File: config.mk
export PLATFORM = asap7
export DESIGN_NAME = rcb_spi_master
export DESIGN_NICKNAME = d
export VERILOG_FILES = /design/src/rtl/rcb_spi_master.sv
export SDC_FILE = /design/constraint.sdc
export NUM_CORES = 1
export LEC_CHECK = 0
export ABC_AREA = 1
export BUFFER_PORTS_ARGS = -buffer_cell BUFx2_ASAP7_75t_R
export CAP_MARGIN = 0
export CORE_MARGIN = 1.2
export CORE_UTILIZATION = 45
export CORNER = TC
export DETAILED_ROUTE_END_ITERATION = 8
export GPL_TIMING_DRIVEN = 0
export PLACE_DENSITY = 0.79
export SYNTH_ARGS = -nofsm -noshare
export SYNTH_HDL_FRONTEND = slang
export SYNTH_SLANG_ARGS = --single-unit
File: constraint.sdc
# times in ps, capacitances in fF
create_clock -name clk_100m -period 280 [get_ports clk_100m]
set_input_delay 42 -clock clk_100m [delete_from_list [all_inputs] [get_ports clk_100m]]
set_output_delay 42 -clock clk_100m [all_outputs]
set_load 0.5 [all_outputs]
File: src/rtl/rcb_spi_master.sv
// ---------------------------------------------------------------------------
// rcb_spi_master
//
// Purpose:
//   SPI master (mode 0, MSB first) that issues one 40-bit register frame per
//   request to the RCB SPI slave port. Frame word is
//   {req_rd, req_addr[6:0], req_wdata[31:0]}, with bit 39 sent first. The
//   miso bits captured during the last 32 sclk periods are returned on
//   rsp_rdata together with a one-cycle rsp_valid pulse when the frame ends.
//
// Parameters:
//   CLK_DIV : clk_100m cycles per sclk half-period (4..255, 50 -> 1 MHz)
//   CS_GAP  : clk_100m cycles cs_n is held high after a frame (1..255)
//
// Ports:
//   clk_100m   in   system clock
//   rst_n      in   synchronous active-low reset
//   req_valid  in   request present
//   req_ready  out  request accepted this cycle when req_valid is also high
//   req_rd     in   1 = read, 0 = write (transmitted as frame bit 39)
//   req_addr   in   7-bit register address
//   req_wdata  in   32-bit write data (shifted out for reads as well)
//   rsp_valid  out  one-cycle pulse at frame completion
//   rsp_rdata  out  miso data of the 32 data bits, held until next pulse
//   busy       out  inverse of req_ready
//   sclk       out  SPI clock, idle low
//   cs_n       out  SPI chip select, active low
//   mosi       out  SPI master out
//   miso       in   SPI master in, asynchronous to clk_100m
// ---------------------------------------------------------------------------
module rcb_spi_master #(
  parameter int unsigned CLK_DIV = 50,
  parameter int unsigned CS_GAP  = 8
) (
  input  logic        clk_100m,
  input  logic        rst_n,
  input  logic        req_valid,
  output logic        req_ready,
  input  logic        req_rd,
  input  logic [6:0]  req_addr,
  input  logic [31:0] req_wdata,
  output logic        rsp_valid,
  output logic [31:0] rsp_rdata,
  output logic        busy,
  output logic        sclk,
  output logic        cs_n,
  output logic        mosi,
  input  logic        miso
);

  typedef enum logic [2:0] {
    ST_IDLE  = 3'd0,
    ST_SETUP = 3'd1,
    ST_SHIFT = 3'd2,
    ST_HOLD  = 3'd3,
    ST_GAP   = 3'd4
  } state_t;

  localparam logic [7:0] DIV_RELOAD = 8'(CLK_DIV - 1);
  localparam logic [7:0] GAP_RELOAD = 8'(CS_GAP - 1);
  localparam logic [5:0] FRAME_BITS = 6'd40;

  state_t      r_state;
  logic [7:0]  r_div_cnt;   // phase length counter, also times the GAP state
  logic [5:0]  r_bit_cnt;   // falling edges still to come in this frame
  // Bits 38..0 of the frame still to be sent. Bit 39 goes straight to mosi
  // at accept, so it never needs to be stored here.
  logic [38:0] r_shift;
  // Only the last 32 captured bits (the data phase) are ever reported, so the
  // 8 command-phase bits simply fall off the top of this register.
  logic [31:0] r_cap;
  logic        r_miso_s1;
  logic        r_miso_s2;
  logic        r_req_ready;
  logic        r_busy;
  logic        r_rsp_valid;
  logic [31:0] r_rsp_rdata;
  logic        r_sclk;
  logic        r_cs_n;
  logic        r_mosi;

  // Two-flop synchronizer bringing miso into the clk_100m domain.
  always_ff @(posedge clk_100m) begin
    if (!rst_n) begin
      r_miso_s1 <= 1'b0;
      r_miso_s2 <= 1'b0;
    end else begin
      r_miso_s1 <= miso;
      r_miso_s2 <= r_miso_s1;
    end
  end

  // Frame sequencer: state, counters, shift/capture registers and all outputs.
  always_ff @(posedge clk_100m) begin
    if (!rst_n) begin
      r_state     <= ST_IDLE;
      r_div_cnt   <= 8'd0;
      r_bit_cnt   <= 6'd0;
      r_shift     <= 39'd0;
      r_cap       <= 32'd0;
      r_req_ready <= 1'b1;
      r_busy      <= 1'b0;
      r_rsp_valid <= 1'b0;
      r_rsp_rdata <= 32'd0;
      r_sclk      <= 1'b0;
      r_cs_n      <= 1'b1;
      r_mosi      <= 1'b0;
    end else begin
      // rsp_valid is a single-cycle pulse; only the HOLD exit raises it.
      r_rsp_valid <= 1'b0;

      case (r_state)
        ST_IDLE: begin
          r_sclk <= 1'b0;
          r_cs_n <= 1'b1;
          // req_ready is always high in IDLE, so req_valid alone is an accept.
          if (req_valid) begin
            r_shift     <= {req_addr, req_wdata};
            r_mosi      <= req_rd;
            r_cs_n      <= 1'b0;
            r_req_ready <= 1'b0;
            r_busy      <= 1'b1;
            r_div_cnt   <= DIV_RELOAD;
            r_bit_cnt   <= FRAME_BITS;
            r_state     <= ST_SETUP;
          end else begin
            r_state <= ST_IDLE;
          end
        end

        ST_SETUP: begin
          if (r_div_cnt == 8'd0) begin
            r_sclk    <= 1'b1;
            r_div_cnt <= DIV_RELOAD;
            r_state   <= ST_SHIFT;
          end else begin
            r_div_cnt <= r_div_cnt - 8'd1;
          end
        end

        ST_SHIFT: begin
          if (r_div_cnt != 8'd0) begin
            r_div_cnt <= r_div_cnt - 8'd1;
          end else if (r_sclk) begin
            // Last cycle of the high phase: sample miso, then drop sclk.
            r_cap     <= {r_cap[30:0], r_miso_s2};
            r_sclk    <= 1'b0;
            r_div_cnt <= DIV_RELOAD;
            r_bit_cnt <= r_bit_cnt - 6'd1;
            // The 40th falling edge has no next bit to present.
            if (r_bit_cnt != 6'd1) begin
              r_mosi  <= r_shift[38];
              r_shift <= {r_shift[37:0], 1'b0};
            end else begin
              r_mosi  <= r_mosi;
            end
          end else begin
            // End of a low phase: either start the next period or finish.
            r_div_cnt <= DIV_RELOAD;
            if (r_bit_cnt == 6'd0) begin
              r_state <= ST_HOLD;
            end else begin
              r_sclk <= 1'b1;
            end
          end
        end

        ST_HOLD: begin
          if (r_div_cnt == 8'd0) begin
            r_cs_n      <= 1'b1;
            r_rsp_valid <= 1'b1;
            r_rsp_rdata <= r_cap;
            r_div_cnt   <= GAP_RELOAD;
            r_state     <= ST_GAP;
          end else begin
            r_div_cnt <= r_div_cnt - 8'd1;
          end
        end

        ST_GAP: begin
          if (r_div_cnt == 8'd0) begin
            r_req_ready <= 1'b1;
            r_busy      <= 1'b0;
            r_state     <= ST_IDLE;
          end else begin
            r_div_cnt <= r_div_cnt - 8'd1;
          end
        end

        default: begin
          r_state     <= ST_IDLE;
          r_div_cnt   <= 8'd0;
          r_bit_cnt   <= 6'd0;
          r_req_ready <= 1'b1;
          r_busy      <= 1'b0;
          r_sclk      <= 1'b0;
          r_cs_n      <= 1'b1;
        end
      endcase
    end
  end

  assign req_ready = r_req_ready;
  assign busy      = r_busy;
  assign rsp_valid = r_rsp_valid;
  assign rsp_rdata = r_rsp_rdata;
  assign sclk      = r_sclk;
  assign cs_n      = r_cs_n;
  assign mosi      = r_mosi;

endmodule

## Word-level counts from Yosys, hierarchy flattened

Cells that the tools add are included.

| cells by class | value |
|---|---|
| $add $sub $neg | 2 |
| equal/unequal tests | 15 |
| mux-type cells | 41 |
| bitwise gates (word level) | 5 |
| reduce and logical (&&, ||, !) cells | 19 |

Operators with widths:

| cell | count |
|---|---|
| 2-to-1 mux 39 bit | 4 |
| case mux 39 bit (2 select lines) | 1 |
| 2-to-1 mux 8 bit | 5 |
| case mux 8 bit (5 select lines) | 1 |
| != test 2 bit, second input constant | 10 |
| 2-to-1 mux 3 bit | 6 |
| 2-to-1 mux 6 bit | 3 |
| case mux 6 bit (3 select lines) | 1 |
| case mux 3 bit (5 select lines) | 1 |
| 2-to-1 mux 1 bit | 14 |
| case mux 1 bit (3 select lines) | 4 |
| AND reduction 3 bit | 3 |
| OR reduction 3 bit | 3 |
| zero test 8 bit | 1 |
| AND reduction 2 bit | 4 |
| nonzero test 8 bit | 1 |
| subtractor 8 x 1 -> 8 bit, second input constant | 1 |
| == test 3 x 2 -> 1 bit, second input constant | 2 |
| zero test 6 bit | 1 |
| != test 6 x 1 -> 1 bit, second input constant | 1 |
| AND reduction 6 bit | 1 |
| subtractor 6 x 1 -> 6 bit, second input constant | 1 |
| inverter 1 bit | 5 |
| AND reduction 5 bit | 1 |
| other kinds (7) | 7 |

| word-level totals | value |
|---|---|
| register bits | 128 |
| bits of input ports | 44 |
| output and inout bits | 38 |

## Depth between registers and ports, before layout

Gate-level depths: netlist of run 1.

| logic depth | value |
|---|---|
| depth in word-level cells | 5 |
| depth in mapped cells | 10 |
| mapped depth without buffers | 9 |

## Worst setup path before layout of run 1

OpenSTA, ideal clock, no wires.

| path | value |
|---|---|
| path type | register to register |
| from | register r_div_cnt[0] |
| to | register r_shift[1] |
| data arrival time | 302.2 ps |
| path slack | -30.2 ps |
| cell stages (with the launch flop) | 8 |
| cells stage by stage | DFFHQNx1 NAND2x2 NOR2x2 AOI21x1 NOR2x2 BUFx12f NAND3x2 AOI21x1 |

| on the way | value |
|---|---|
| longest elaborated chain between the ends | 3 |

Ends and longest elaborated chain:

| what | RTL line | text |
|---|---|---|
| start, declared | 64 | `logic [7:0] r_div_cnt;` |
| start signal, assigned | 137 | `r_div_cnt <= r_div_cnt - 8'd1;` |
| start signal, assigned | 143 | `r_div_cnt <= r_div_cnt - 8'd1;` |
| start signal, assigned | 176 | `r_div_cnt <= r_div_cnt - 8'd1;` |
| nonzero test 8 bit | 142 | `if (r_div_cnt != 8'd0) begin` |
| != test 2 bit (no line) | - |  |
| AND reduction 5 bit (no line) | - |  |
| end signal, assigned | 118 | `r_shift <= {req_addr, req_wdata};` |
| end signal, assigned | 153 | `r_shift <= {r_shift[37:0], 1'b0};` |
| end, declared | 68 | `logic [38:0] r_shift;` |

No other way between the ends.
A chain may end at the register's enable or synchronous reset.

## Worst setup path in the final report of run 1

| path | value |
|---|---|
| from | register r_state[0] |
| to | register r_shift[21] |

| on the way | value |
|---|---|
| longest elaborated chain between the ends | 3 |
| elaborated cells between the ends (all ways) | 9 |
| those cells by class | eq/ne (5); mux (1); reduce/logical (3) |

Ends and longest elaborated chain:

| what | RTL line | text |
|---|---|---|
| start, declared | 63 | `state_t r_state;` |
| start signal, assigned | 96 | `r_state <= ST_IDLE;` |
| start signal, assigned | 125 | `r_state <= ST_SETUP;` |
| start signal, assigned | 127 | `r_state <= ST_IDLE;` |
| == test 3 x 2 -> 1 bit or zero test 3 bit (tied branches) | 112 | `case (r_state)` |
| != test 2 bit (no line) or nonzero test 2 bit (tied branches) | - |  |
| AND reduction 5 bit (no line) | - |  |

Parallel ways exist; a longest one is shown, timed or not.

==> run metrics, run 1 <==
PnR Total Power 0.00188 W; Critical Path RT 347 ps; Rows 55; die area around 310 um^2; M4 Wirelength 112 um; minimum clock period between 200 and 300 ps; syn avg cell area 0.134 um^2; final setup vio count 21; via count ~7000; Via density 6.78; fin nets 948; Clock transition at path regs 16 ps; hold_ws 8.10 ps; Synth area leader DFFHQNx1; leakage power 113 nW; starting DRC count in detailed routing around 120; vias in the first global route 6685; Hold Violations, Final 0; status complete, but fails checks; TritonCTS clock tree built; most common cell after layout, fill and taps aside DFFHQNx1; CP Data Arrival Time 349 ps; Total GRT Usage under 10%; Worst R2R Path Depth 8; synthesized flop and latch total 128; Setup Skew 8.23 ps; final non-filler cell total 1027; router iterations before antenna repair 4; Setup crit start r_state[0]; CTS Sinks 128; Core ar. approximately 220 um^2; RSZ-0062 raised after global routing yes; worst reg2reg startpoint r_state[0]; FILL cells between 900 and 1000; worst-path maximum fanout 10; io pins 82; CTS Buffer Depth 2; Setup crit end kind flop; maximum VDD drop roughly 4.8 mV; DRC 0; Relative slew margins 76.6%; Max Slew Vio Count 0; first-pass GRT wire length approximately 3100 um; Routed Antenna Nets 0; YS warnings 1; diodes inserted 0; setup TNS -27.2 ps; min setup slack post-route -2.80 ps; Port Buffer Count 80; share of the synthesized area in the top cell type 36.5%; insertion delay to the later sink of the worst-skew pair 87 ps; Seq/Total Area, Yosys a little over a third; Die H 17.5 um; average wire per standard cell 1.88 um; Worst Max-Slew Pin Slew 74.9 ps; CP Launch Type flop; Area growth syn-to-layout 24.7%; Cell variety after synth 30; fin crit share 101%; Post-Syn Instances 764; power per cell area 14800 mW/mm^2; area of the mapped netlist 102 um^2; Cells after DPL 954; CTS root buffer BUFx4; hold depth 4; wire length on M2 roughly 780 um; pin count of the biggest net entering global routing 17; HP Start req_valid; hold crit path type primary input to flop; H-tree levels 4; syn_nets 808; CTS Buf Count 17; total congestion overflow 0; most frequent cells in the layout DFFHQNx1 (127), BUFx2 (112), INVx1 (98); dpl hpwl 1340 um; routed wire length 1930 um; failing checks setup timing; Initial Util 45.9%; largest cells by area after synthesis DFFHQNx1 (36%), AOI21x1 (11%), OAI21x1 (7.3%); # Max-Cap Violations 0; fraction of layout cells with a size suffix above 1 31.8%; CP Class flop to flop; fmax between 3000 and 4000 MHz; Die Span X ~17 um; M3 wire len 951 um; Final GP Congestion between 0.5 and 0.6
-- worst max-delay path, cell delays in order (launching register included) --
cell and delay (ps):
DFFHQNx2 78, NAND2x2 28, NOR2x2 24, INVx4 15, OAI21x1 27, INVx3 33, BUFx12f 27, OAI21x1 13
AOI21x1 12
-- per-stage QoR --
stage | utilization [%] | cell area [um^2] | setup WS [ps]
after floorplan | - | 105 | -26.6
after global placement | 51.0 | 114 | -60.2
after detailed placement | 51.0 | 114 | -61.6
after CTS | 55.4 | 123 | -4.88
after global routing | 57.3 | 128 | -12.4
final | 57.3 | 128 | -2.80
-- cell usage after synthesis (all sizes together) --
library cell,instances
AND2,9
AND3,1
AND4,32
AO21,83
AOI21,94
AOI211,33
AOI22,1
BUF,63
DFFHQN,128
INV,105
MAJ,1
NAND2,28
NAND3,52
NOR2,54
NOR3,2
OA21,3
OA211,1
OAI21,64
OR2,1
OR3,5
OR4,1
XNOR2,3
-- per-layer routing --
metal  share of wire (%)  global-route usage (%)
M4                   5.8                    1.81
M5                   4.3                    2.93
M6                     0                       0
M3                    49                    15.2
M2                    41                    18.1
M7                     0                       0
-- logic make-up after synthesis --
family                   Yosys count  synth area share (%)
AO/OA/AOI/OAI                    279                  31.3
AND/OR/NAND/NOR                  185                  21.7
buffers and inverters            168                  9.97
flip-flops                       128                  36.5
XOR/XNOR                           3                 0.470
adder cells (fa/ha/maj)            1                 0.128
-- power breakdown --
group | internal, W | switching [W] | total [W]
Combinational | 0.000261 | 0.000364 | 0.000625
Clock | 0.000382 | 0.000238 | 0.000620
Sequential | 0.000610 | 0.0000299 | 0.000640
Total | 0.00125 | 0.000632 | 0.00188
-- layout make-up --
type                    instances  area [um^2]  area share, %
plain buffers                  60         7.16           5.61
clock buffers                  24         4.96           3.88
clock inverters                 8        0.744          0.582
inverters                     105         4.77           3.73
multi-input cells             468         58.7           45.9
flip-flops and latches        128         37.3           29.2
well taps                     110         3.21           2.51
repair buffers                124         10.9           8.52
-- timing repair --
action / 4_1_cts / 5_1_grt
hold buffers: 4 / 0
hold endpoints to repair: 7 / 0
gates cloned: 2 / 4
pin swaps: 10 / 31
endpoints found under the setup margin: 122 / 111
gates resized for setup: 50 / 48
setup buffers: 19 / 15
-- worst paths after layout --
path                       to  slack, ps
setup / recovery  r_shift[21]         -3
hold / removal           busy          8
setup reg to reg  r_shift[21]         -3
hold reg to reg     r_miso_s2         50
-- registers in the layout, summed over array words and instances (netlist names) --
register / flops
r_shift: 39
r_miso_s1: 1
mosi: 1
r_state: 3
busy: 1
rsp_valid: 1
r_bit_cnt: 6
rsp_rdata: 32
req_ready: 1
r_miso_s2: 1
cs_n: 1
r_cap: 32
sclk: 1
r_div_cnt: 8
(Power assumes the default switching activity.)
==> inputs of run 2 (changes only) <==
--- a/config.mk
+++ b/config.mk
@@ -8,12 +8,12 @@
 export ABC_AREA = 1
 export BUFFER_PORTS_ARGS = -buffer_cell BUFx2_ASAP7_75t_R
 export CAP_MARGIN = 0
-export CORE_MARGIN = 1.2
-export CORE_UTILIZATION = 45
+export CORE_MARGIN = 2.5
+export CORE_UTILIZATION = 40
 export CORNER = TC
 export DETAILED_ROUTE_END_ITERATION = 8
 export GPL_TIMING_DRIVEN = 0
-export PLACE_DENSITY = 0.79
+export PLACE_DENSITY = 0.73
 export SYNTH_ARGS = -nofsm -noshare
 export SYNTH_HDL_FRONTEND = slang
 export SYNTH_SLANG_ARGS = --single-unit
==> run 2 against run 1 <==
  * The flow now finishes without violations
  * Utilization decreased by 6.2 points
  * Wire length increased by 8.1%
  * Sequential cell count unchanged
  * Critical path type unchanged
  * Highest routed layer unchanged
==> run metrics, run 2 (synthesis results as in run 1) <==
status finished, final reports clean; Worst R2R Path Depth 9 (+1); Crit-path slowest cell DFFHQNx2; crit-path most repeated cell NAND2x2; crit-path max cell delay 78 ps (about the same); maximum VDD drop 5.66 mV (+18%); Setup crit end kind flop; routed wire length 2090 um (+8.1%); Port Buffer Count 80 (unchanged); max reg flops 39 (unchanged); RSZ-0062 raised after global routing yes; Clock transition at path regs 16 ps (about the same); CP Launch Type flop; Via density 6.73 (-0.74%); fraction of layout cells with a size suffix above 1 31.4% (-0.40 points); final non-filler cell total 1032 (+0.49%); insertion delay to the later sink of the worst-skew pair 84 ps (-2 ps); die area 441 um^2 (+44%); most frequent cells in the layout DFFHQNx1 (127), BUFx2 (113), INVx1 (98); fin area 127 um^2 (-0.24%); first-pass GRT wire length 3300 um (+5.3%); Core ar. 249 um^2 (+12%); Total GRT Usage 5.69% (-2.1 points); Worst path top cell family by delay simple AND/OR/NAND/NOR gates; Relative slew margins 77.6% (+0.99 points); dpl cell area 114 um^2 (+0.15%); leakage power 111 nW (-1.7%); Max Slew Vio Count 0 (unchanged); final setup vio count 0 (-100%); Initial Util 41.0% (-4.9 points); Die Span X 21.0 um (+20%); FF-to-FF setup slack 1 ps (+4 ps); average wire per standard cell 2.02 um (+7.6%); Critical Path RT 347 ps (about the same); HP Start req_wdata[24]; starting DRC count in detailed routing 154 (+32%); router iterations before antenna repair 4 (unchanged); most common cell after layout, fill and taps aside DFFHQNx1; vias in the first global route 6547 (-2.1%); power per cell area 14600 mW/mm^2 (-1.2%); fin nets 948 (unchanged); PnR Total Power 0.00186 W (-1.4%); # Max-Cap Violations 0 (unchanged); via count 6942 (-0.26%); CTS Buf Count 17 (unchanged); Buf/Inv on CP 2 (-1); io pins 82 (unchanged); Area growth syn-to-layout 24.4%; CP Data Arrival Time 346 ps (-4 ps); worst-path maximum fanout 5 (-5); reg2reg end r_shift[28]; Setup Skew 5.80 ps (-2.42 ps); diodes inserted 0 (unchanged); minimum clock period 279 ps (-4.02 ps); CTS root buffer BUFx4; total congestion overflow 0 (unchanged); Rows 58 (+5.5%); hold crit path type primary input to flop; CTS Buffer Depth 2 (unchanged); Routed Antenna Nets 0 (unchanged); final core occ 51.1% (-6.2 points); dpl hpwl 1470 um (+9.9%); fin crit share 99.6% (-1.4 points); DRC 0 (unchanged); TritonCTS clock tree built; Worst Max-Slew Pin Slew 71.8 ps (-3.16 ps); WHS Endpoint r_shift[24]; H-tree levels 4 (unchanged); hold depth 4 (unchanged); fmax 3590 MHz (+1.4%); pin count of the biggest net entering global routing 17 (unchanged); Die H 21.0 um (+20%); worst reg2reg startpoint r_state[0]; Hold Violations, Final 0 (unchanged); CTS Sinks 128 (unchanged); Biggest register r_shift; CP Cell Sequence NAND2x2 > NOR2x2 > NAND2x2 > NAND2x2 > NOR2x2 > BUFx12f > BUFx12f > NAND3x1 > AOI21x1; Cells after DPL 960 (+0.63%); Final GP Congestion 0.539 (-2.2%); CP Class flop to flop
==> run 2: tightest hold or removal path: stages <==
cell and delay, ps:
BUFx2 15, AO21x1 23, NAND3x2 12, AOI21x1 9
==> run 2: power breakdown <==
part           internal, W  switching [W]
logic             0.000253       0.000359
registers         0.000609      0.0000308
clock network     0.000351       0.000255
==> run 2: area by class of cell <==
cell class              instances  area [um^2]
plain buffers                  61         6.84
clock buffers                  20         4.36
clock inverters                11         1.53
flip-flops and latches        128         37.3
inverters                     105         4.77
repair buffers                123         10.7
multi-input cells             468         58.5
fillers                      1198          122
well taps                     116         3.38
==> run 2: how the worst max path moves through the flow <==
stage	start	to	depth (start not counted)
final	r_state[0]	r_shift[28]	9
after global routing	r_state[0]	r_shift[28]	9
after CTS	r_div_cnt[4]	rsp_rdata[16]	7
after detailed placement	r_div_cnt[0]	r_shift[29]	7
after global placement	r_div_cnt[0]	r_shift[29]	7
after floorplan	r_div_cnt[0]	r_shift[1]	7
==> run 2: metal layers <==
metal	GRT usage, %	routed length, um	vias up
M7	0	0	-
M6	0	0	0
M5	2.11	98	0
M4	1.59	140	71
M3	10.5	980	289
M2	13.6	866	3761
M1	-	-	2821
==> run 2: stage by stage <==
stage / hold WS, ps / TNS, ps / setup slack [ps]
after floorplan: 48.0 / -1570 / -26.6
after detailed placement: 49.3 / -5127 / -61.8
after global routing: 2.09 / -180 / -7.61
final: 3.26 / 0 / 1.22
after global placement: 50.0 / -5127 / -62.0
after CTS: 5.92 / 0 / 1.90
==> run 2: repair_timing <==
item,4_1_cts,5_1_grt
endpoints found under the setup margin,122,81
setup buffers,17,17
gates cloned,0,5
resized for setup,40,40
hold buffers,4,0
pin swaps,9,30
endpoints found under the hold margin,7,0
==> inputs of run 3 (changes only) <==
--- a/config.mk
+++ b/config.mk
@@ -13,7 +13,7 @@
 export CORNER = TC
 export DETAILED_ROUTE_END_ITERATION = 8
 export GPL_TIMING_DRIVEN = 0
-export PLACE_DENSITY = 0.73
+export PLACE_DENSITY = 0.64
 export SYNTH_ARGS = -nofsm -noshare
 export SYNTH_HDL_FRONTEND = slang
 export SYNTH_SLANG_ARGS = --single-unit
==> run 3 against run 2 <==
  * Clock power grew 3%
  * Highest routed layer unchanged
  * Combinational power shrank 4.2%
  * Total power shrank 0.52%
  * Non-clock buffer count grew 3
==> run metrics, run 3 (synthesis results as in run 1) <==
Rows 58 (unchanged); final non-filler cell total 1036 (+0.39%); CP Launch Type flop; Critical Path RT 348 ps (about the same); M3 Track Usage GR 10.6% (+0.11 points); TritonCTS clock tree built; CTS Buf Count 17 (unchanged); wire length on M2 893 um (+3.1%); Setup crit end kind flop; first-pass GRT wire length 3320 um (+0.58%); CP Class flop to flop; GRT busiest layer M2; die area 441 um^2 (unchanged); Routed Antenna Nets 0 (unchanged); CTS Buffer Depth 2 (unchanged); vias in the first global route 6492 (-0.84%); maximum VDD drop 5.32 mV (-6.1%); CTS Sinks 128 (unchanged); Cells after DPL 960 (unchanged); fin nets 951 (+0.32%); Biggest register r_shift; starting DRC count in detailed routing 182 (+18%); Die Span X 21.0 um (unchanged); leakage power 110 nW (-1.4%); fin crit share 98.8% (-0.78 points); Worst Max-Slew Pin Slew 70.3 ps (-1.43 ps); fmax 3620 MHz (+0.79%); max reg flops 39 (unchanged); Via density 6.63 (-1.4%); via count 6871 (-1.0%); Port Buffer Count 80 (unchanged); routed wire length 2110 um (+1.1%); M4 Usage GRT 2.12% (+0.53 points); router iterations before antenna repair 3 (-1); Area growth syn-to-layout 23.1%; fraction of layout cells with a size suffix above 1 31.2% (-0.25 points); Clock transition at path regs 15 ps (about the same); M4 Wirelength 147 um (+5.0%); RSZ-0062 raised after global routing yes; status finished, final reports clean; # Max-Cap Violations 0 (unchanged); CP Data Arrival Time 344 ps (-2 ps); H-tree levels 4 (unchanged); Relative slew margins 78.0% (+0.45 points); minimum clock period 277 ps (-2.19 ps); io pins 82 (unchanged); average wire per standard cell 2.04 um (+0.71%); worst-path maximum fanout 10 (+5); Max Slew Vio Count 0 (unchanged); CP Cell Sequence NAND3x2 > BUFx6f > AOI21x1 > NOR2x2 > BUFx6f > BUFx12f > NAND3x1 > AOI21x1; min setup slack post-route 3.42 ps (+2.19 ps); pre-CTS setup slack -63.3 ps (-1.45 ps); Setup Skew 6.02 ps (+0.222 ps); most frequent cells in the layout DFFHQNx1 (127), BUFx2 (116), INVx1 (96); Final GP Congestion 0.540 (+0.22%); pin count of the biggest net entering global routing 17 (unchanged); crit-path max cell delay 77 ps (about the same); M2 Use GR 13.8% (+0.18 points); setup TNS 0 ps (unchanged); diodes inserted 0 (unchanged); DRC 0 (unchanged); dpl hpwl 1490 um (+1.1%); power per cell area 14700 mW/mm^2 (+0.56%); total congestion overflow 0 (unchanged); Hold Violations, Final 0 (unchanged); hold crit path type primary input to flop; Total GRT Usage 5.82% (+0.13 points); Die H 21.0 um (unchanged); most common cell after layout, fill and taps aside DFFHQNx1; Initial Util 41.0% (unchanged); Core ar. 249 um^2 (unchanged); CTS root buffer BUFx4; final setup vio count 0 (unchanged); M3 wire len 975 um (-0.51%); Crit-path slowest cell DFFHQNx2; insertion delay to the later sink of the worst-skew pair 85 ps (about the same)
==> run 3: cell count changes in the layout (fill, tap and decap cells not counted), moves of 2 or more <==
cell,delta
INVx1,-2
BUFx3,+4
INVx2,+2
BUFx12f,-7
NAND3x1,+7
BUFx4f,-3
BUFx2,+3
BUFx6f,+9
NAND3x2,-7
==> run 3: worst paths after layout <==
kind | from | cells past startpoint | to | slack, ps
worst max-delay path | r_state[0] | 8 | r_shift[27] | 3
worst min-delay path | req_wdata[0] | 4 | r_shift[0] | 6
worst max register to register | r_state[0] | 8 | r_shift[27] | 3
worst min register to register | r_miso_s1 | 1 | r_miso_s2 | 49
==> run 3: critical path, delay by kind of cell, from the launching register on <==
| kind | cells | cell delay, ps |
|---|---|---|
| buffers and inverters | 3 | 76 |
| DFF | 1 | 77 |
| AOI/OAI and AO/OA | 2 | 33 |
| and+or+nand+nor | 3 | 65 |
==> run 3: through the flow <==
step / hold slack [ps] / power [W] / area [um^2] / util, %
global route: 2.53 / 0.00190 / 126 / 50.5
global placement: 49.1 / 0.00116 / 114 / 45.6
CTS: 5.10 / 0.00181 / 123 / 49.4
floorplan: 48.0 / 0.00110 / 105 / -
finish: 5.84 / 0.00185 / 126 / 50.5
detailed placement: 49.7 / 0.00116 / 114 / 45.6
==> run 3: area by class of cell <==
cell class                 instances  area [um^2]
buffer                            61         6.74
clock buffer                      22         4.64
clock inverter                    10         1.47
fill                            1283          123
inverter                         105         4.80
multi-input combinational        468         57.5
sequential                       128         37.3
tap                              116         3.38
timing repair buffer             126         10.1
==> run 3: what timing repair did <==
item,4_1_cts,5_1_grt
gates cloned,0,4
hold endpoints to repair,7,0
setup buffers,22,16
setup endpoints to repair,122,107
gates resized for setup,39,30
pin swaps,11,9
hold buffers,4,0
==> run 3: power breakdown <==
group          leakage [nW]  total [W]  switching [W]  internal [W]
logic                  73.3   0.000586       0.000349      0.000238
registers              28.4   0.000639      0.0000302      0.000609
clock network          8.29   0.000622       0.000254      0.000368
total                   110    0.00185       0.000633       0.00121
==> run 3: metal layers <==
| metal | part of all wire [%] | vias up |
|---|---|---|
| M1 | - | 2836 |
| M2 | 42 | 3731 |
| M3 | 46 | 231 |
| M4 | 7.0 | 73 |
| M5 | 4.4 | 0 |
| M6 | 0 | 0 |
| M7 | 0 | - |
